This design was run with modified .lib files in place of the original ASAP7 PDK's. Gate delays, capacitances and power were changed (see the excerpt below), so these are not the results of the original ASAP7. The PDK's .lef, .gds and wire RC files are unchanged.

File: config.mk
export PLATFORM = asap7
export DESIGN_NAME = bundle3_fifo_responder
export DESIGN_NICKNAME = d
export VERILOG_FILES = /design/src/rtl/bundle3_pkg.sv /design/src/rtl/bundle3_fifo_mem.sv /design/src/rtl/bundle3_fifo_responder.sv
export SDC_FILE = /design/constraint.sdc
export NUM_CORES = 1
export LEC_CHECK = 0
export BUFFER_PORTS_ARGS = -buffer_cell BUFx3_ASAP7_75t_R
export CORE_MARGIN = 2
export CORE_UTILIZATION = 48
export CORNER = TC
export CTS_CLUSTER_SIZE = 20
export DETAILED_ROUTE_END_ITERATION = 7
export PLACE_DENSITY = 0.68
export SKIP_CTS_REPAIR_TIMING = 1
export SLEW_MARGIN = 10
export SYNTH_ARGS = -nofsm -noshare
export SYNTH_HDL_FRONTEND = slang
export SYNTH_SLANG_ARGS = --single-unit
export TC_NLDM_LIB_FILES = /design/modified/asap7sc7p5t_AO_RVT_TT_nldm_211120.lib /design/modified/asap7sc7p5t_INVBUF_RVT_TT_nldm_220122.lib /design/modified/asap7sc7p5t_OA_RVT_TT_nldm_211120.lib /design/modified/asap7sc7p5t_SIMPLE_RVT_TT_nldm_211120.lib /design/modified/asap7sc7p5t_SEQ_RVT_TT_nldm_220123.lib
File: constraint.sdc
# times in ps, capacitances in fF
create_clock -name clk -period 820 [get_ports clk]
set_input_delay 41 -clock clk [delete_from_list [all_inputs] [get_ports clk]]
set_output_delay 41 -clock clk [all_outputs]
set_load 2 [all_outputs]
File: src/rtl/bundle3_pkg.sv
// bundle3_pkg: shared opcode/state types and bundle width for the bundle3 FIFO responder
package bundle3_pkg;
  localparam int BUNDLE_W = 3;
  typedef enum logic [1:0] {OP_NOP, OP_PUSH, OP_POP, OP_CLEAR} op_e;
  typedef enum logic [1:0] {ST_IDLE, ST_ACK, ST_WAIT_LOW} state_e;
endpackage

File: src/rtl/bundle3_fifo_mem.sv
// bundle3_fifo_mem: DEPTH x BUNDLE_W FIFO storage with pointers, count, pop-data register and flags
module bundle3_fifo_mem
  import bundle3_pkg::*;
#(
  parameter int DEPTH = 4
) (
  input  logic                clk,
  input  logic                rst,
  input  logic                push_i,
  input  logic                pop_i,
  input  logic                clr_i,
  input  logic [BUNDLE_W-1:0] wdata_i,
  output logic [BUNDLE_W-1:0] rdata_o,
  output logic                full_o,
  output logic                empty_o
);
  localparam int PTR_W = $clog2(DEPTH);
  logic [BUNDLE_W-1:0] mem_q [DEPTH];
  logic [PTR_W-1:0] wr_q, wr_d, rd_q, rd_d;
  logic [PTR_W:0] cnt_q, cnt_d;
  logic [BUNDLE_W-1:0] rdata_q, rdata_d;
  logic do_push, do_pop;
  assign full_o  = cnt_q == (PTR_W+1)'(DEPTH);
  assign empty_o = cnt_q == '0;
  assign do_push = push_i && !full_o;
  assign do_pop  = pop_i && !empty_o;
  assign rdata_o = rdata_q;
  // next pointers/count; rejected pushes/pops leave everything untouched, clear keeps pop data
  always_comb begin
    wr_d    = clr_i ? '0 : do_push ? wr_q + 1'b1 : wr_q;
    rd_d    = clr_i ? '0 : do_pop ? rd_q + 1'b1 : rd_q;
    cnt_d   = clr_i ? '0 : do_push ? cnt_q + 1'b1 : do_pop ? cnt_q - 1'b1 : cnt_q;
    rdata_d = do_pop ? mem_q[rd_q] : rdata_q;
  end
  // control state registers
  always_ff @(posedge clk) begin
    if (rst) begin
      wr_q    <= '0;
      rd_q    <= '0;
      cnt_q   <= '0;
      rdata_q <= '0;
    end else begin
      wr_q    <= wr_d;
      rd_q    <= rd_d;
      cnt_q   <= cnt_d;
      rdata_q <= rdata_d;
    end
  end
  // storage array needs no reset: only entries behind the count are ever read
  always_ff @(posedge clk) begin
    if (do_push) mem_q[wr_q] <= wdata_i;
  end
endmodule

File: src/rtl/bundle3_fifo_responder.sv
// bundle3_fifo_responder: 4-phase bundle responder around a small FIFO; BUNDLE3_ERR_EN adds sticky err port
module bundle3_fifo_responder
  import bundle3_pkg::*;
#(
  parameter int DEPTH = 4
) (
  input  logic clk,
  input  logic rst,
`ifdef BUNDLE3_ERR_EN
  output logic err,
`endif
  input  logic A_0_2,
  input  logic A_0_1,
  input  logic A_0_0,
  input  logic C_0_2,
  input  logic C_0_1,
  input  logic C_0_0,
  output logic B_0_2,
  output logic B_0_1,
  output logic B_0_0,
  output logic D_0_2,
  output logic D_0_1,
  output logic D_0_0
);
  state_e state_q, state_d;
  op_e op;
  logic go, push, pop, clr, full, empty;
  logic [BUNDLE_W-1:0] rdata;
  assign op    = op_e'({A_0_1, A_0_0});
  assign go    = state_q == ST_IDLE && A_0_2;
  assign push  = go && op == OP_PUSH;
  assign pop   = go && op == OP_POP;
  assign clr   = go && op == OP_CLEAR;
  assign B_0_2 = state_q == ST_ACK;
  assign B_0_1 = full;
  assign B_0_0 = empty;
  assign {D_0_2, D_0_1, D_0_0} = rdata;
  // handshake sequencing: one-cycle ack, then wait for the requester to release
  always_comb begin
    state_d = state_q;
    state_d = state_q == ST_IDLE ? (A_0_2 ? ST_ACK : ST_IDLE) :
              state_q == ST_ACK  ? ST_WAIT_LOW :
              (A_0_2 ? ST_WAIT_LOW : ST_IDLE);
  end
  // state register; a request still high during reset must be released before it counts
  always_ff @(posedge clk) begin
    if (rst) state_q <= A_0_2 ? ST_WAIT_LOW : ST_IDLE;
    else state_q <= state_d;
  end
`ifdef BUNDLE3_ERR_EN
  logic err_q, err_d;
  assign err = err_q;
  // sticky overflow/underflow flag, cleared only by reset or CLEAR
  always_comb begin
    err_d = err_q;
    err_d = clr ? 1'b0 : err_q | (push && full) | (pop && empty);
  end
  // error register
  always_ff @(posedge clk) begin
    if (rst) err_q <= 1'b0;
    else err_q <= err_d;
  end
`endif
  bundle3_fifo_mem #(.DEPTH(DEPTH)) u_mem (
    .clk     (clk),
    .rst     (rst),
    .push_i  (push),
    .pop_i   (pop),
    .clr_i   (clr),
    .wdata_i ({C_0_2, C_0_1, C_0_0}),
    .rdata_o (rdata),
    .full_o  (full),
    .empty_o (empty)
  );
endmodule
File: asap7_excerpts/config.mk
# From asap7/config.mk (excerpt)
# A value set with ?= is a default, which the design's own settings replace.
export DONT_USE_CELLS          = *x1p*_ASAP7* *xp*_ASAP7*
export DONT_USE_CELLS          += SDF* ICG*
export PLACE_DENSITY ?= 0.60
export MIN_ROUTING_LAYER       ?= M2
export MIN_CLK_ROUTING_LAYER   ?= M4
export MAX_ROUTING_LAYER       ?= M7
File: asap7_excerpts/tech.lef
# From asap7/lef/asap7_tech_1x_201209.lef (excerpt)
LAYER M1
  TYPE ROUTING ;
  DIRECTION VERTICAL ;
  PITCH 0.036 ;
  WIDTH 0.018 ;
END M1
LAYER M2
  TYPE ROUTING ;
  DIRECTION HORIZONTAL ;
  WIDTH 0.018 ;
  PITCH 0.045 0.036 ;
END M2
LAYER M3
  TYPE ROUTING ;
  DIRECTION VERTICAL ;
  PITCH 0.036 ;
  WIDTH 0.018 ;
END M3
LAYER M4
  TYPE ROUTING ;
  DIRECTION HORIZONTAL ;
  PITCH 0.048 ;
  WIDTH 0.024 ;
END M4
LAYER M5
  TYPE ROUTING ;
  DIRECTION VERTICAL ;
  PITCH 0.048 ;
  WIDTH 0.024 ;
END M5
LAYER M6
  TYPE ROUTING ;
  DIRECTION HORIZONTAL ;
  PITCH 0.064 ;
  WIDTH 0.032 ;
END M6
LAYER M7
  TYPE ROUTING ;
  DIRECTION VERTICAL ;
  PITCH 0.064 ;
  WIDTH 0.032 ;
  TYPE ROUTING ;
  DIRECTION VERTICAL ;
END M7
# From asap7/lef/asap7sc7p5t_28_R_1x_220121a.lef (excerpt)
SITE asap7sc7p5t
  CLASS CORE ;
  SIZE 0.054 BY 0.270 ;
END asap7sc7p5t
File: asap7_excerpts/setRC.tcl
# From asap7/setRC.tcl (excerpt)
# Resistance in kohm and capacitance in fF, per um of wire. Final timing uses extracted values instead.
set_layer_rc -layer M2 -resistance 4.62311E-02 -capacitance 1.84542E-01
set_layer_rc -layer M3 -resistance 3.63251E-02 -capacitance 1.53955E-01
set_layer_rc -layer M4 -resistance 2.03083E-02 -capacitance 1.89434E-01
set_layer_rc -layer M5 -resistance 1.93005E-02 -capacitance 1.71593E-01
set_layer_rc -layer M6 -resistance 1.18619E-02 -capacitance 1.76146E-01
set_layer_rc -layer M7 -resistance 1.25311E-02 -capacitance 1.47030E-01
set_wire_rc -signal -resistance 3.23151E-02 -capacitance 1.73323E-01
set_wire_rc -clock -resistance 5.13971E-02 -capacitance 1.44549E-01
File: asap7_excerpts/modified/cells.lib
/* Modified .lib (not the original ASAP7 values) */
/* Excerpt of the modified library that the flow read. Cells: for some kinds of gate, the type with
   the most total area after synthesis (run 1). Some cells of the worst setup path after synthesis
   (run 1) are included. Delay tables are given for some arcs of that path, cut to the rows and
   columns near its slews and loads. Of an arc's conditions, only those that set its delay on the
   path are kept. Further tables are examples, with their first few index points only. Units and
   nominal conditions, the same in each file, are given once. Other cells, attributes and tables are
   omitted. */
/* /design/modified/asap7sc7p5t_AO_RVT_TT_nldm_211120.lib (modified) */
library (asap7sc7p5t_AO_RVT_TT_nldm_211120) {
  delay_model : table_lookup;
  capacitive_load_unit (1,ff);
  leakage_power_unit : "1pW";
  time_unit : "1ps";
  voltage_unit : "1V";
  nom_voltage : 0.7;
  lu_table_template (delay_template_7x7_x1) {
    variable_1 : input_net_transition;
    variable_2 : total_output_net_capacitance;
  }
  power_lut_template (power_template_7x7_x1) {
    variable_1 : input_transition_time;
    variable_2 : total_output_net_capacitance;
  }
  cell (AO21x1_ASAP7_75t_R) {
    area : 0.08748;
    leakage_power () {
      value : 175.933;
    }
    pin (Y) {
      direction : output;
      function : "(A1 * A2) + (B)";
      timing () {
        related_pin : "B";
        timing_sense : positive_unate;
        timing_type : combinational;
        when : "(!A1 * A2)";
        cell_rise (delay_template_7x7_x1) {
          index_1 ("10, 20, 40");
          index_2 ("0.72, 1.44");
          values ( \
            "16.1352, 19.3495", \
            "19.2223, 22.4464", \
            "23.5348, 26.8101" \
          );
        }
      }
      internal_power () {
        related_pin : "B";
        when : "(!A1 * !A2)";
        rise_power (power_template_7x7_x1) {
          index_1 ("5, 10");
          index_2 ("0.72, 1.44");
          values ( \
            "0.0788362, 0.0819983", \
            "0.0755914, 0.0785749" \
          );
        }
      }
    }
    pin (A1) {
      direction : input;
      capacitance : 0.422579;
    }
    pin (A2) {
      direction : input;
      capacitance : 0.433215;
    }
    pin (B) {
      direction : input;
      capacitance : 0.43376;
    }
  }
}
/* /design/modified/asap7sc7p5t_INVBUF_RVT_TT_nldm_220122.lib (modified) */
library (asap7sc7p5t_INVBUF_RVT_TT_nldm_211120) {
  lu_table_template (delay_template_7x7_x1) {
    variable_1 : input_net_transition;
    variable_2 : total_output_net_capacitance;
  }
  power_lut_template (power_template_7x7_x1) {
    variable_1 : input_transition_time;
    variable_2 : total_output_net_capacitance;
  }
  cell (BUFx2_ASAP7_75t_R) {
    area : 0.0729;
    leakage_power () {
      value : 200.546;
    }
    pin (Y) {
      direction : output;
      function : "A";
    }
    pin (A) {
      direction : input;
      capacitance : 0.427423;
    }
  }
  cell (BUFx3_ASAP7_75t_R) {
    area : 0.08748;
    pin (Y) {
      direction : output;
      function : "A";
      timing () {
        related_pin : "A";
        timing_sense : positive_unate;
        timing_type : combinational;
        cell_rise (delay_template_7x7_x1) {
          index_1 ("10, 20");
          index_2 ("1.44, 2.88");
          values ( \
            "31.8209, 36.2758", \
            "37.9427, 42.3533" \
          );
        }
      }
    }
    pin (A) {
      direction : input;
      capacitance : 0.503672;
    }
  }
  cell (BUFx6f_ASAP7_75t_R) {
    area : 0.1458;
    pin (Y) {
      direction : output;
      function : "A";
      timing () {
        related_pin : "A";
        timing_sense : positive_unate;
        timing_type : combinational;
        cell_rise (delay_template_7x7_x1) {
          index_1 ("10, 20, 40, 80");
          index_2 ("2.88, 5.76");
          values ( \
            "30.541, 35.0357", \
            "36.6894, 41.1659", \
            "45.9612, 50.5747", \
            "58.6036, 63.4336" \
          );
        }
      }
    }
    pin (A) {
      direction : input;
      capacitance : 0.962296;
    }
  }
  cell (INVx1_ASAP7_75t_R) {
    area : 0.04374;
    leakage_power () {
      value : 77.2498;
    }
    pin (Y) {
      direction : output;
      function : "!A";
      timing () {
        related_pin : "A";
        timing_sense : negative_unate;
        timing_type : combinational;
        cell_rise (delay_template_7x7_x1) {
          index_1 ("5, 10");
          index_2 ("0.72, 1.44, 2.88");
          values ( \
            "7.39065, 10.5301, 16.6658", \
            "9.30832, 12.429, 18.5248" \
          );
        }
      }
      internal_power () {
        related_pin : "A";
        rise_power (power_template_7x7_x1) {
          index_1 ("5, 10, 20");
          index_2 ("0.72, 1.44, 2.88");
          values ( \
            "0.0838874, 0.0860823, 0.0875651", \
            "0.0802035, 0.0822742, 0.0829083", \
            "0.0789118, 0.0802208, 0.0828228" \
          );
        }
      }
    }
    pin (A) {
      direction : input;
      capacitance : 0.495942;
    }
  }
}
/* /design/modified/asap7sc7p5t_OA_RVT_TT_nldm_211120.lib (modified) */
library (asap7sc7p5t_OA_RVT_TT_nldm_211120) {
  lu_table_template (delay_template_7x7_x1) {
    variable_1 : input_net_transition;
    variable_2 : total_output_net_capacitance;
  }
  cell (OA211x2_ASAP7_75t_R) {
    area : 0.11664;
    leakage_power () {
      value : 201.226;
    }
    pin (Y) {
      direction : output;
      function : "(A1 * B * C) + (A2 * B * C)";
      timing () {
        related_pin : "A1";
        timing_sense : positive_unate;
        timing_type : combinational;
        cell_rise (delay_template_7x7_x1) {
          index_1 ("5, 10, 20");
          index_2 ("1.44, 2.88");
          values ( \
            "32.5615, 37.7435", \
            "34.3055, 39.494", \
            "38.1364, 43.3061" \
          );
        }
      }
    }
    pin (A1) {
      direction : input;
      capacitance : 0.390474;
    }
    pin (A2) {
      direction : input;
      capacitance : 0.413526;
    }
    pin (B) {
      direction : input;
      capacitance : 0.31505;
    }
    pin (C) {
      direction : input;
      capacitance : 0.323563;
    }
  }
}
/* /design/modified/asap7sc7p5t_SIMPLE_RVT_TT_nldm_211120.lib (modified) */
library (asap7sc7p5t_SIMPLE_RVT_TT_nldm_211120) {
  lu_table_template (delay_template_7x7_x1) {
    variable_1 : input_net_transition;
    variable_2 : total_output_net_capacitance;
  }
  cell (AND3x1_ASAP7_75t_R) {
    area : 0.08748;
    pin (Y) {
      direction : output;
      function : "(A * B * C)";
      timing () {
        related_pin : "A";
        timing_sense : positive_unate;
        timing_type : combinational;
        cell_rise (delay_template_7x7_x1) {
          index_1 ("20, 40");
          index_2 ("0.72, 1.44");
          values ( \
            "42.2255, 48.2512", \
            "50.1196, 56.3263" \
          );
        }
      }
    }
    pin (A) {
      direction : input;
      capacitance : 0.53078;
    }
    pin (B) {
      direction : input;
      capacitance : 0.497714;
    }
    pin (C) {
      direction : input;
      capacitance : 0.497061;
    }
  }
  cell (AND3x2_ASAP7_75t_R) {
    area : 0.10206;
    pin (Y) {
      direction : output;
      function : "(A * B * C)";
      timing () {
        related_pin : "C";
        timing_sense : positive_unate;
        timing_type : combinational;
        cell_rise (delay_template_7x7_x1) {
          index_1 ("20, 40");
          index_2 ("1.44, 2.88");
          values ( \
            "50.5897, 57.4295", \
            "55.7411, 62.6588" \
          );
        }
      }
    }
    pin (A) {
      direction : input;
      capacitance : 0.531412;
    }
    pin (B) {
      direction : input;
      capacitance : 0.495725;
    }
    pin (C) {
      direction : input;
      capacitance : 0.525703;
    }
  }
  cell (AND4x1_ASAP7_75t_R) {
    area : 0.10206;
    leakage_power () {
      value : 130.821;
    }
    pin (Y) {
      direction : output;
      function : "(A * B * C * D)";
    }
    pin (A) {
      direction : input;
      capacitance : 0.535158;
    }
    pin (B) {
      direction : input;
      capacitance : 0.497269;
    }
    pin (C) {
      direction : input;
      capacitance : 0.494374;
    }
    pin (D) {
      direction : input;
      capacitance : 0.511001;
    }
  }
  cell (NAND2x1_ASAP7_75t_R) {
    area : 0.08748;
    leakage_power () {
      value : 176.085;
    }
    pin (Y) {
      direction : output;
      function : "(!A) + (!B)";
      timing () {
        related_pin : "A";
        timing_sense : negative_unate;
        timing_type : combinational;
        cell_rise (delay_template_7x7_x1) {
          index_1 ("5, 10, 20");
          index_2 ("0.72, 1.44, 2.88");
          values ( \
            "19.0939, 24.548, 35.186", \
            "22.2502, 27.8834, 38.4858", \
            "28.9813, 34.5083, 45.2421" \
          );
        }
      }
    }
    pin (A) {
      direction : input;
      capacitance : 0.910968;
    }
    pin (B) {
      direction : input;
      capacitance : 0.911105;
    }
  }
  cell (NOR2x1_ASAP7_75t_R) {
    area : 0.08748;
    leakage_power () {
      value : 155.099;
    }
    pin (Y) {
      direction : output;
      function : "(!A * !B)";
      timing () {
        related_pin : "A";
        timing_sense : negative_unate;
        timing_type : combinational;
        cell_rise (delay_template_7x7_x1) {
          index_1 ("5, 10");
          index_2 ("0.72, 1.44");
          values ( \
            "16.808, 21.8891", \
            "19.5311, 24.6522" \
          );
        }
      }
    }
    pin (A) {
      direction : input;
      capacitance : 0.901224;
    }
    pin (B) {
      direction : input;
      capacitance : 0.915462;
    }
  }
  cell (OR3x1_ASAP7_75t_R) {
    area : 0.08748;
    leakage_power () {
      value : 151.143;
    }
    pin (Y) {
      direction : output;
      function : "(A) + (B) + (C)";
      timing () {
        related_pin : "A";
        timing_sense : positive_unate;
        timing_type : combinational;
        cell_rise (delay_template_7x7_x1) {
          index_1 ("5, 10");
          index_2 ("0.72, 1.44, 2.88");
          values ( \
            "25.1459, 30.9298, 41.9215", \
            "28.313, 34.086, 45.095" \
          );
        }
      }
    }
    pin (A) {
      direction : input;
      capacitance : 0.526443;
    }
    pin (B) {
      direction : input;
      capacitance : 0.492225;
    }
    pin (C) {
      direction : input;
      capacitance : 0.49248;
    }
  }
  cell (XNOR2x1_ASAP7_75t_R) {
    area : 0.17496;
    leakage_power () {
      value : 439.138;
    }
    pin (Y) {
      direction : output;
      function : "(A * B) + (!A * !B)";
      timing () {
        related_pin : "A";
        timing_sense : positive_unate;
        timing_type : combinational;
        when : "B";
        cell_rise (delay_template_7x7_x1) {
          index_1 ("5, 10, 20");
          index_2 ("0.72, 1.44, 2.88");
          values ( \
            "28.2092, 31.3893, 36.4636", \
            "30.3101, 33.3503, 38.5413", \
            "34.8914, 37.9164, 43.1682" \
          );
        }
      }
    }
    pin (A) {
      direction : input;
      capacitance : 1.50436;
    }
    pin (B) {
      direction : input;
      capacitance : 1.50119;
    }
  }
}
/* /design/modified/asap7sc7p5t_SEQ_RVT_TT_nldm_220123.lib (modified) */
library (asap7sc7p5t_SEQ_RVT_TT_nldm_220123) {
  lu_table_template (delay_template_7x7) {
    variable_1 : input_net_transition;
    variable_2 : total_output_net_capacitance;
  }
  power_lut_template (passive_power_template_7x1) {
    variable_1 : input_transition_time;
  }
  cell (DFFHQNx1_ASAP7_75t_R) {
    area : 0.2916;
    leakage_power () {
      value : 232.034;
    }
    pin (QN) {
      direction : output;
      function : "IQN";
      timing () {
        related_pin : "CLK";
        timing_sense : non_unate;
        timing_type : rising_edge;
        cell_rise (delay_template_7x7) {
          index_1 ("5, 10");
          index_2 ("0.72, 1.44, 2.88");
          values ( \
            "70.7973, 78.1553, 90.1393", \
            "73.4031, 80.7694, 92.756" \
          );
        }
      }
    }
    pin (CLK) {
      direction : input;
      capacitance : 0.327568;
      internal_power () {
        when : "(!D * !QN)";
        fall_power (passive_power_template_7x1) {
          index_1 ("5, 10, 20");
          values ( \
            "0.378732, 0.376467, 0.372574" \
          );
        }
      }
    }
    pin (D) {
      direction : input;
      capacitance : 0.385587;
    }
    ff (IQN,IQNN) {
      clocked_on : "CLK";
      next_state : "!D";
    }
  }
}
# results with the modified .lib
The excerpt's cells in the synthesized netlist (run 1)
cells by type
  cell                           number  area (um2)
  DFFHQNx1                       24      6.998
  AO21x1                         14      1.225
  INVx1                          25      1.094
  NAND2x1                        12      1.050
  OA211x2                        8       0.933
  AND4x1                         8       0.816
  BUFx2                          10      0.729
  BUFx3                          7       0.612
  OR3x1                          7       0.612
  BUFx6f                         4       0.583
  AND3x2                         5       0.510
  AND3x1                         5       0.437
  NOR2x1                         2       0.175
  XNOR2x1                        1       0.175
  types not in the excerpt (11)  30      3.572
  all cells                      162     19.523

Cell delays on the worst setup path before layout (run 1)
Ideal clock, no wire load.

start of the path
  path type = register to register
  launch clock arrival = 0.0 ps

arc by arc
  cell      pins     edges       input transition (ps)  fanout  load (fF)  arc delay (ps)  arrival at the output (ps)
  DFFHQNx1  CLK->QN  rise->rise  0.0                    1       0.96       70.7            70.7
  BUFx6f    A->Y     rise->rise  30.5                   6       5.37       45.5            116.2
  AND3x1    A->Y     rise->rise  23.8                   2       1.00       46.1            162.2
  AND3x2    C->Y     rise->rise  26.5                   5       2.78       58.7            220.9
  BUFx6f    A->Y     rise->rise  33.3                   10      5.08       46.3            267.2
  AND5x1    E->Y     rise->rise  23.3                   1       0.43       67.8            335.0
  AO21x1    B->Y     rise->rise  24.0                   1       0.50       19.1            354.1
  BUFx3     A->Y     rise->rise  10.3                   1       0.39       28.7            382.8

end of the path
  arrival time = 382.8 ps
  data required time = 789.5 ps
  slack = 406.7 ps

# results with the modified .lib
==> flow_summary.yaml, run 1 <==
synthesis:
  synth_compound_area_share_pct: 16.7
  yosys.area_share.simple_pct: 30.5
  netlist_instances: 162
  seq_area_frac_synth_pct: 35.8
  synth_comb_area_leader: "simple AND/OR/NAND/NOR gates"
  ys_types: 25
  synthFlopType: "DFFHQNx1"
  syn_area_per_cell_sq_um: 0.121
  synthArstFlopShare_pct: 0
  synth_warnings: 1
  synthXorXnorAreaFrac_pct: 0.896
  syn_nets: 170
  synth_adder_area_share_pct: 0
  syn_area_sq_um: 19.5
  ys_seq_elements: 24
route:
  final_antenna_net_count: 0
  wl_um: 327
  drc_errors: 0
  drt-initial-drc-count: 119
  vias_per_cell: 6.42
  routedWlPerCell_um: 1.58
  drt_first_pass_iters: 2
  vias: 1329
job:
  maxCapViolations: 0
pwr:
  p_sw_share_pct: 28.9
  switching_power_w: 0.0000133
  power_density_nw_per_um2: 2240
  seq_power_share_pct: 58.6
  p_int_w: 0.0000327
  peakVddDrop_mv: 0.635
  cellLeakagePower_nw: 24.6
  clkPwrFrac_pct: 23.4
  pwr-share-comb_pct: 18.1
placement:
  port_buffers: 13
  hpwl_um: 249
  place_ws_ps: 361
  detailed_place.area_sq_um: 20.0
  placedCellCount: 199
  routabilityCongestion: 0.494
clocking:
  clock_latency_ps: 85
  cts_buffer_depth: 2
  cts.htree.levels: 1
  cts_tree: "built"
  clock_sinks: 24
  numCtsBuffers: 3
  clock-root-buffer: "BUFx2"
  clk_pin_slew_ps: 55
final_layout:
  n_antenna_cell: 0
  fin_cells: 207
  layout_common_cells: "INVx1 (25), DFFHQNx1 (24), AO21x1 (14), BUFx3 (13), NAND2x1 (12)"
  final_common_cell: "INVx1"
  stdcell_area_sq_um: 20.5
  syn_to_final_growth_pct: 5.23
  nets: 171
  nFillCells: 201
  drive_above_1_share_pct: 26.7
setup_path:
  timing.setup.critical_path_class: "reg -> out"
  startpoint_type: "flop"
  path_cells: "INVx1 > OR3x1 > INVx1 > BUFx3"
  critPathArrivalTime_ps: 478
  critPathSlowestCell: "OR3x1"
  slowest_delay_ps: 118
  critical_path_required_ps: 779
  end_kind: "output pin"
  cp_common_cell: "INVx1"
  crit_fanout: 16
grt:
  grt_pass1_wl_um: 526
  track_usage_pct: 3.68
  grt.overflow.total: 0
  grt_pass1_vias: 1188
  grt_max_degree: 17
timing:
  setup_viol: 0
  tns_ps: 0
  worstMarginPinSlew_ps: 178
  drv_slew: 0
  rsz0062_at_grt: "false"
  post-route-period-util_pct: 63.2
  min_period_ps: 519
  hold_violations: 0
  finalClockSkew_ps: 5.79
  fmax_ghz: 1.93
  slew_headroom_pct: 44.5
  setup_slack_ps: 301
die:
  die-area_sq_um: 108
  coreArea_sq_um: 39.2
  fp.dieW_um: 10.4
  die_y_um: 10.4
  rows: 23
  initial_core_util_pct: 49.8
  io_pins: 14
hold_path:
  hp-class: "in -> reg"
status:
  status: "complete, no violations"
synthesized netlist by cell type, types with 3 or more instances:
cell      number  share of area [%]
AO21x1        14                6.3
AND5x1         6                3.6
BUFx6f         4                3.0
NAND2x1       12                5.4
AND3x1         5                2.2
AND3x2         5                2.6
AOI21x1        3                1.8
OA211x2        8                4.8
DFFHQNx1      24                 36
INVx1         25                5.6
BUFx2         10                3.7
BUFx3          7                3.1
AND4x1         8                4.2
OR4x1          6                3.1
AND2x2         6                2.7
OR3x1          7                3.1
metal layers:
layer	wire, um	up-vias	global-route usage (%)
M4	29	12	1.29
M7	0	-	0
M6	0	0	0
M1	-	544	-
M2	130	702	8.29
M5	17	0	1.97
M3	150	71	6.51
cell type report:
type | count | area (sq um) | share of cell area, %
Clock buffer | 3 | 0.219 | 1.06
Timing Repair Buffer | 18 | 1.50 | 7.31
Tap cell | 46 | 1.34 | 6.53
Inverter | 25 | 1.09 | 5.32
Sequential cell | 24 | 7.00 | 34.1
Multi-Input combinational cell | 91 | 9.39 | 45.7
stage by stage:
| stage | total power [W] | hold WS (ps) | util (%) |
|---|---|---|---|
| after floorplan | 0.0000357 | 59.5 | - |
| after global placement | 0.0000358 | 78.7 | 50.9 |
| after detailed placement | 0.0000360 | 80.5 | 50.9 |
| after CTS | 0.0000462 | -27.0 | 51.4 |
| after global routing | 0.0000479 | 1.54 | 52.4 |
| final | 0.0000461 | 5.66 | 52.4 |
cell families (layout without fill, tap and decap cells):
family | after synthesis | in the layout
buffers and inverters | 47 | 46
XOR/XNOR | 1 | 1
AO/OA/AOI/OAI | 30 | 30
flip-flops | 24 | 24
AND/OR/NAND/NOR | 60 | 60
worst paths after layout:
path	start	to	slack, ps	depth (start not counted)
worst min register to register	u_mem.mem_q[1][1]	u_mem.mem_q[1][1]	80	1
worst max register to register	u_mem.cnt_q[0]	u_mem.wr_q[1]	359	5
worst max-delay path	u_mem.cnt_q[0]	B_0_1	301	4
worst min-delay path	A_0_0	u_mem.cnt_q[2]	6	3
flip-flops by register name, summed over array words and instances, names as in the netlist:
signal         cells
u_mem.mem_q       12
u_mem.cnt_q        3
u_mem.rdata_o      3
state_q            2
u_mem.rd_q         2
u_mem.wr_q         2
critical path, delay by kind of cell, from the launching register on:
kind | cells | cell delay [ps]
buf+inv | 3 | 156
simple gates | 1 | 118
flops | 1 | 117
power by group through the flow:
stage	clock network (W)	logic (W)	registers [W]
CTS	0.0000113	0.00000795	0.0000270
global route	0.0000119	0.00000879	0.0000271
finish	0.0000108	0.00000832	0.0000270
global placement	0	0.00000782	0.0000280
floorplan	0	0.00000846	0.0000272
detailed placement	0	0.00000793	0.0000280
Power figures use the tool's default switching activity.
==> run 2, diff against run 1 <==
- ABC_AREA: unset -> 1
- clock period: 820 -> 500 ps (I/O delays scaled with it)
# results with the modified .lib
==> run 2 against run 1 <==
Effect of this change:
- routed wire length grew 4.3%
- worst hold slack got worse by 1.3 ps
- power rose by 99%
- cell count up 16%
- register-to-register slack got worse by 280 ps
- largest cell class unchanged
- highest routed layer unchanged
==> flow_summary.yaml, run 2 <==
synthesis:
  syn_area_sq_um: 21.0
  synth.top_cell.area_share_pct: 33.4
  synth_top_cell_by_area: "DFFHQNx1"
  ys_types: 23
  synth_commonest_cells: "INVx1 (40), DFFHQNx1 (24), AO21x1 (20), AOI21x1 (19), NOR2x1 (18)"
  seq_area_frac_synth_pct: 33.4
  synth.area.top_cells: "DFFHQNx1 (33%), AOI21x1 (11%), AO21x1 (8.4%)"
  netlist_instances: 176
  synth_warnings: 1
  yosysMostFrequentCell: "INVx1"
  synthArstFlopShare_pct: 0
  syn_nets: 184
  synthFlopType: "DFFHQNx1"
  ys_seq_elements: 24
  syn_area_per_cell_sq_um: 0.119
route:
  vias: 1369
  routedWlPerCell_um: 1.42
  final_antenna_net_count: 0
  drt-initial-drc-count: 28
  wl_um: 341
  vias_per_cell: 5.70
  drc_errors: 0
  drt_first_pass_iters: 2
placement:
  hpwl_um: 274
  routabilityCongestion: 0.513
  port_buffers: 13
  detailed_place.area_sq_um: 22.4
hold_path:
  hp-class: "in -> reg"
clocking:
  cts_tree: "built"
  clk_pin_slew_ps: 59
  cts_buffer_depth: 2
  clock-root-buffer: "BUFx2"
  cts.htree.levels: 1
  clock_latency_ps: 89
  numCtsBuffers: 3
  clock_sinks: 24
timing:
  slew_headroom_pct: 60.5
  tns_ps: 0
  post-route-period-util_pct: 84.9
  min_period_ps: 425
  finalClockSkew_ps: 7.01
  whs_ps: 4.40
  setup_viol: 0
  drv_slew: 0
  rsz0062_at_grt: "false"
  fmax_ghz: 2.36
  hold_violations: 0
  worstMarginPinSlew_ps: 126
final_layout:
  largest_reg_flops: 12
  stdcell_area_sq_um: 23.4
  utilization_pct: 57.7
  drive_above_1_share_pct: 24.7
  syn_to_final_growth_pct: 11.7
  nets: 204
  regMostFlops: "u_mem.mem_q"
  layout_common_cells: "INVx1 (40), DFFHQNx1 (24), AO21x1 (20), AOI21x1 (19), NOR2x1 (18)"
  final_common_cell: "INVx1"
  n_antenna_cell: 0
grt:
  grt_pass1_vias: 1263
  grt.overflow.total: 0
  grt_pass1_wl_um: 545
  grt_max_degree: 13
  track_usage_pct: 3.69
setup_path:
  path_buf_inv: 0
  critical_path_required_ps: 581
  startpoint_type: "flop"
  critPathSlowestCell: "DFFHQNx1"
  timing.setup.critical_path_class: "reg -> reg"
  cp_top_family: "simple AND/OR/NAND/NOR gates"
  crit_fanout: 12
  cp_common_cell: "NOR2x1"
  critPathArrivalTime_ps: 505
  path_cells: "NAND3x2 > NOR2x1 > AO21x1 > NOR2x1 > OA21x2"
  end_kind: "flop"
  slowest_delay_ps: 126
pwr:
  p_sw_share_pct: 33.2
  peakVddDrop_mv: 1.44
  power_density_nw_per_um2: 3920
  cellLeakagePower_nw: 28.1
  pwr-share-comb_pct: 28.9
  clkPwrFrac_pct: 20.1
  p_int_w: 0.0000613
  switching_power_w: 0.0000305
  seq_power_share_pct: 51.0
die:
  die_y_um: 10.6
  rows: 23
  die-area_sq_um: 112
  fp.dieW_um: 10.6
  initial_core_util_pct: 51.6
  coreArea_sq_um: 40.6
  io_pins: 14
job:
  maxCapViolations: 0
status:
  status: "complete, no violations"
[run 2: worst reg2reg max path: cells and delay by family, from the launching register on]
kind | cells | stage delay (ps)
AO/OA/AOI/OAI | 2 | 103
flip-flops | 1 | 126
AND/OR/NAND/NOR | 3 | 190
[run 2: path summary, 6_finish.rpt]
path                startpoint                end  slack (ps)  depth (start not counted)
max                 state_q[0]      u_mem.wr_q[0]          75                          5
min                      C_0_0  u_mem.mem_q[3][0]           4                          4
min reg2reg  u_mem.mem_q[3][2]  u_mem.mem_q[3][2]          75                          1
max reg2reg         state_q[0]      u_mem.wr_q[0]          75                          5
[run 2: per-layer routing]
layer	vias to the layer above	track usage (%)	wire, um
M4	10	1.12	23
M3	42	6.79	157
M2	724	8.70	154
M6	0	0	0
M1	593	-	-
M7	-	0	0
M5	0	1.37	7
[run 2: area by class of cell]
cell class / count / area [sq um]
fill: 232 / 17.2
multi-input combinational: 103 / 11.2
sequential: 24 / 7.00
timing repair buffer: 24 / 1.94
inverter: 40 / 1.75
tap: 46 / 1.34
clock buffer: 3 / 0.219
[run 2: logic make-up (layout without fill, tap and decap cells)]
family,count (synthesis),in the layout,share of synthesized area [%]
AOI/OAI and AO/OA,60,60,31.1
xor gates and xnor gates,1,1,0.765
DFF,24,24,33.4
buffers and inverters,49,67,13.4
and+or+nand+nor,42,42,21.4
[run 2: per-stage QoR]
stage	cells	total power, W	worst slack (ps)
2_1_floorplan	176	0.0000699	134
3_3_place_gp	226	0.0000734	87.3
3_5_place_dp	226	0.0000739	77.5
4_1_cts	229	0.0000912	74.6
5_1_grt	240	0.0000956	58.4
6_report	240	0.0000918	75.5
[run 2: power groups by stage]
stage          combinational, W  clock [W]  sequential (W)
3_5_place_dp          0.0000255          0       0.0000485
2_1_floorplan         0.0000225          0       0.0000474
6_report              0.0000266  0.0000184       0.0000468
4_1_cts               0.0000256  0.0000188       0.0000468
3_3_place_gp          0.0000250          0       0.0000484
5_1_grt               0.0000285  0.0000200       0.0000471
==> run 3, diff against run 2 <==
- PLACE_DENSITY: 0.68 -> 0.71
- clock period: 500 -> 360 ps (I/O delays scaled with it)
# results with the modified .lib
==> run 3 against run 2 <==
Effect of this change:
- combinational power increased by 61%
- largest cell class unchanged
- critical path depth decreased by 1
- register-to-register slack got worse by 60 ps
- clock power increased by 35%
==> flow_summary.yaml, run 3 (synthesized netlist as in run 2, its figures left out) <==
timing:
  fmax_ghz: 2.82
  finalClockSkew_ps: 6.51
  setup_viol: 0
  rsz0062_at_grt: "true"
  hold_violations: 0
  post-route-period-util_pct: 98.6
  min_period_ps: 355
  drv_slew: 0
  slew_headroom_pct: 72.6
  tns_ps: 0
  whs_ps: 1.82
  worstMarginPinSlew_ps: 87.6
setup_path:
  slowest_delay_ps: 117
  critPathSlowestCell: "DFFHQNx1"
  critical_path_required_ps: 342
  crit_fanout: 3
  timing.setup.critical_path_class: "reg -> out"
  end_kind: "output pin"
  critPathArrivalTime_ps: 337
  path_cells: "BUFx3 > INVx2 > NOR2x1 > BUFx3"
  r2r_setup_slack_ps: 16
  cp_common_cell: "BUFx3"
  startpoint_type: "flop"
pwr:
  pwr-share-comb_pct: 32.4
  switching_power_w: 0.0000429
  seq_power_share_pct: 48.7
  power_density_nw_per_um2: 5210
  p_int_w: 0.0000887
  cellLeakagePower_nw: 32.8
  peakVddDrop_mv: 1.84
  clkPwrFrac_pct: 18.9
  p_sw_share_pct: 32.6
clocking:
  clock_sinks: 24
  clk_pin_slew_ps: 55
  clock_latency_ps: 85
  cts_tree: "built"
  clock-root-buffer: "BUFx2"
  cts_buffer_depth: 2
  numCtsBuffers: 3
  cts.htree.levels: 1
status:
  status: "complete, no violations"
route:
  m3WireLength_um: 176
  vias_per_cell: 5.69
  vias: 1469
  drt-initial-drc-count: 26
  wl_m2_um: 149
  drt_first_pass_iters: 2
  routedWlPerCell_um: 1.40
  final_antenna_net_count: 0
  drc_errors: 0
  wl_um: 361
  route.m4.wl_um: 22
grt:
  track_usage_pct: 3.84
  grt_max_degree: 13
  grt_pass1_wl_um: 576
  grt_pass1_vias: 1337
  grt.overflow.total: 0
die:
  fp.dieW_um: 10.6
  rows: 23
  die-area_sq_um: 112
  initial_core_util_pct: 51.6
  io_pins: 14
  die_y_um: 10.6
  coreArea_sq_um: 40.6
final_layout:
  n_antenna_cell: 0
  regMostFlops: "u_mem.mem_q"
  layout_common_cells: "INVx1 (39), BUFx3 (25), DFFHQNx1 (24), AO21x1 (19), AOI21x1 (19)"
  drive_above_1_share_pct: 33.5
  syn_to_final_growth_pct: 20.5
  nets: 222
  largest_reg_flops: 12
  final_common_cell: "INVx1"
placement:
  hpwl_um: 293
  port_buffers: 13
  routabilityCongestion: 0.501
hold_path:
  hp-class: "in -> reg"
job:
  maxCapViolations: 0
## run 3: area by class of cell
| cell class | instances | area (sq um) |
|---|---|---|
| Clock buffer | 3 | 0.219 |
| Fill cell | 235 | 15.3 |
| Inverter | 40 | 1.76 |
| Multi-Input combinational cell | 103 | 11.4 |
| Sequential cell | 24 | 7.00 |
| Tap cell | 46 | 1.34 |
| Timing Repair Buffer | 42 | 3.57 |
## run 3: worst max-delay path, delay by kind of cell (launching register included)
family	cells	cell delay, ps
buffers and inverters	3	120
AND/OR/NAND/NOR	1	15
flip-flops	1	117
## run 3: power groups by stage
| stage | Sequential [W] | Clock (W) | Combinational, W |
|---|---|---|---|
| 5_1_grt | 0.0000644 | 0.0000274 | 0.0000455 |
| 3_5_place_dp | 0.0000664 | 0 | 0.0000391 |
| 3_3_place_gp | 0.0000662 | 0 | 0.0000385 |
| 4_1_cts | 0.0000640 | 0.0000254 | 0.0000393 |
| 2_1_floorplan | 0.0000658 | 0 | 0.0000314 |
| 6_report | 0.0000641 | 0.0000249 | 0.0000427 |
## run 3: final timing paths
check / from / end / cells after the start
setup / recovery: state_q[1] / B_0_2 / 4
hold / removal: A_0_1 / u_mem.rd_q[1] / 5
setup reg to reg: state_q[0] / u_mem.cnt_q[0] / 6
hold reg to reg: u_mem.mem_q[3][2] / u_mem.mem_q[3][2] / 1
## run 3: per-stage QoR
| step | setup slack (ps) | util, % | area, sq um | power (W) | std cells |
|---|---|---|---|---|---|
| after global placement | 16.3 | 58.0 | 23.5 | 0.000105 | 239 |
| after floorplan | 0.360 | - | 21.0 | 0.0000972 | 176 |
| final | 5.02 | 62.2 | 25.3 | 0.000132 | 258 |
| after detailed placement | 6.58 | 58.0 | 23.5 | 0.000106 | 239 |
| after global routing | -12.5 | 62.2 | 25.3 | 0.000137 | 258 |
| after CTS | -4.68 | 58.5 | 23.7 | 0.000129 | 242 |
## run 3: metal layers
layer / share of wire (%) / GRT usage (%)
M7: 0 / 0
M6: 0 / 0
M5: 3.3 / 1.30
M4: 6.1 / 1.15
M3: 49 / 7.54
M2: 41 / 8.63
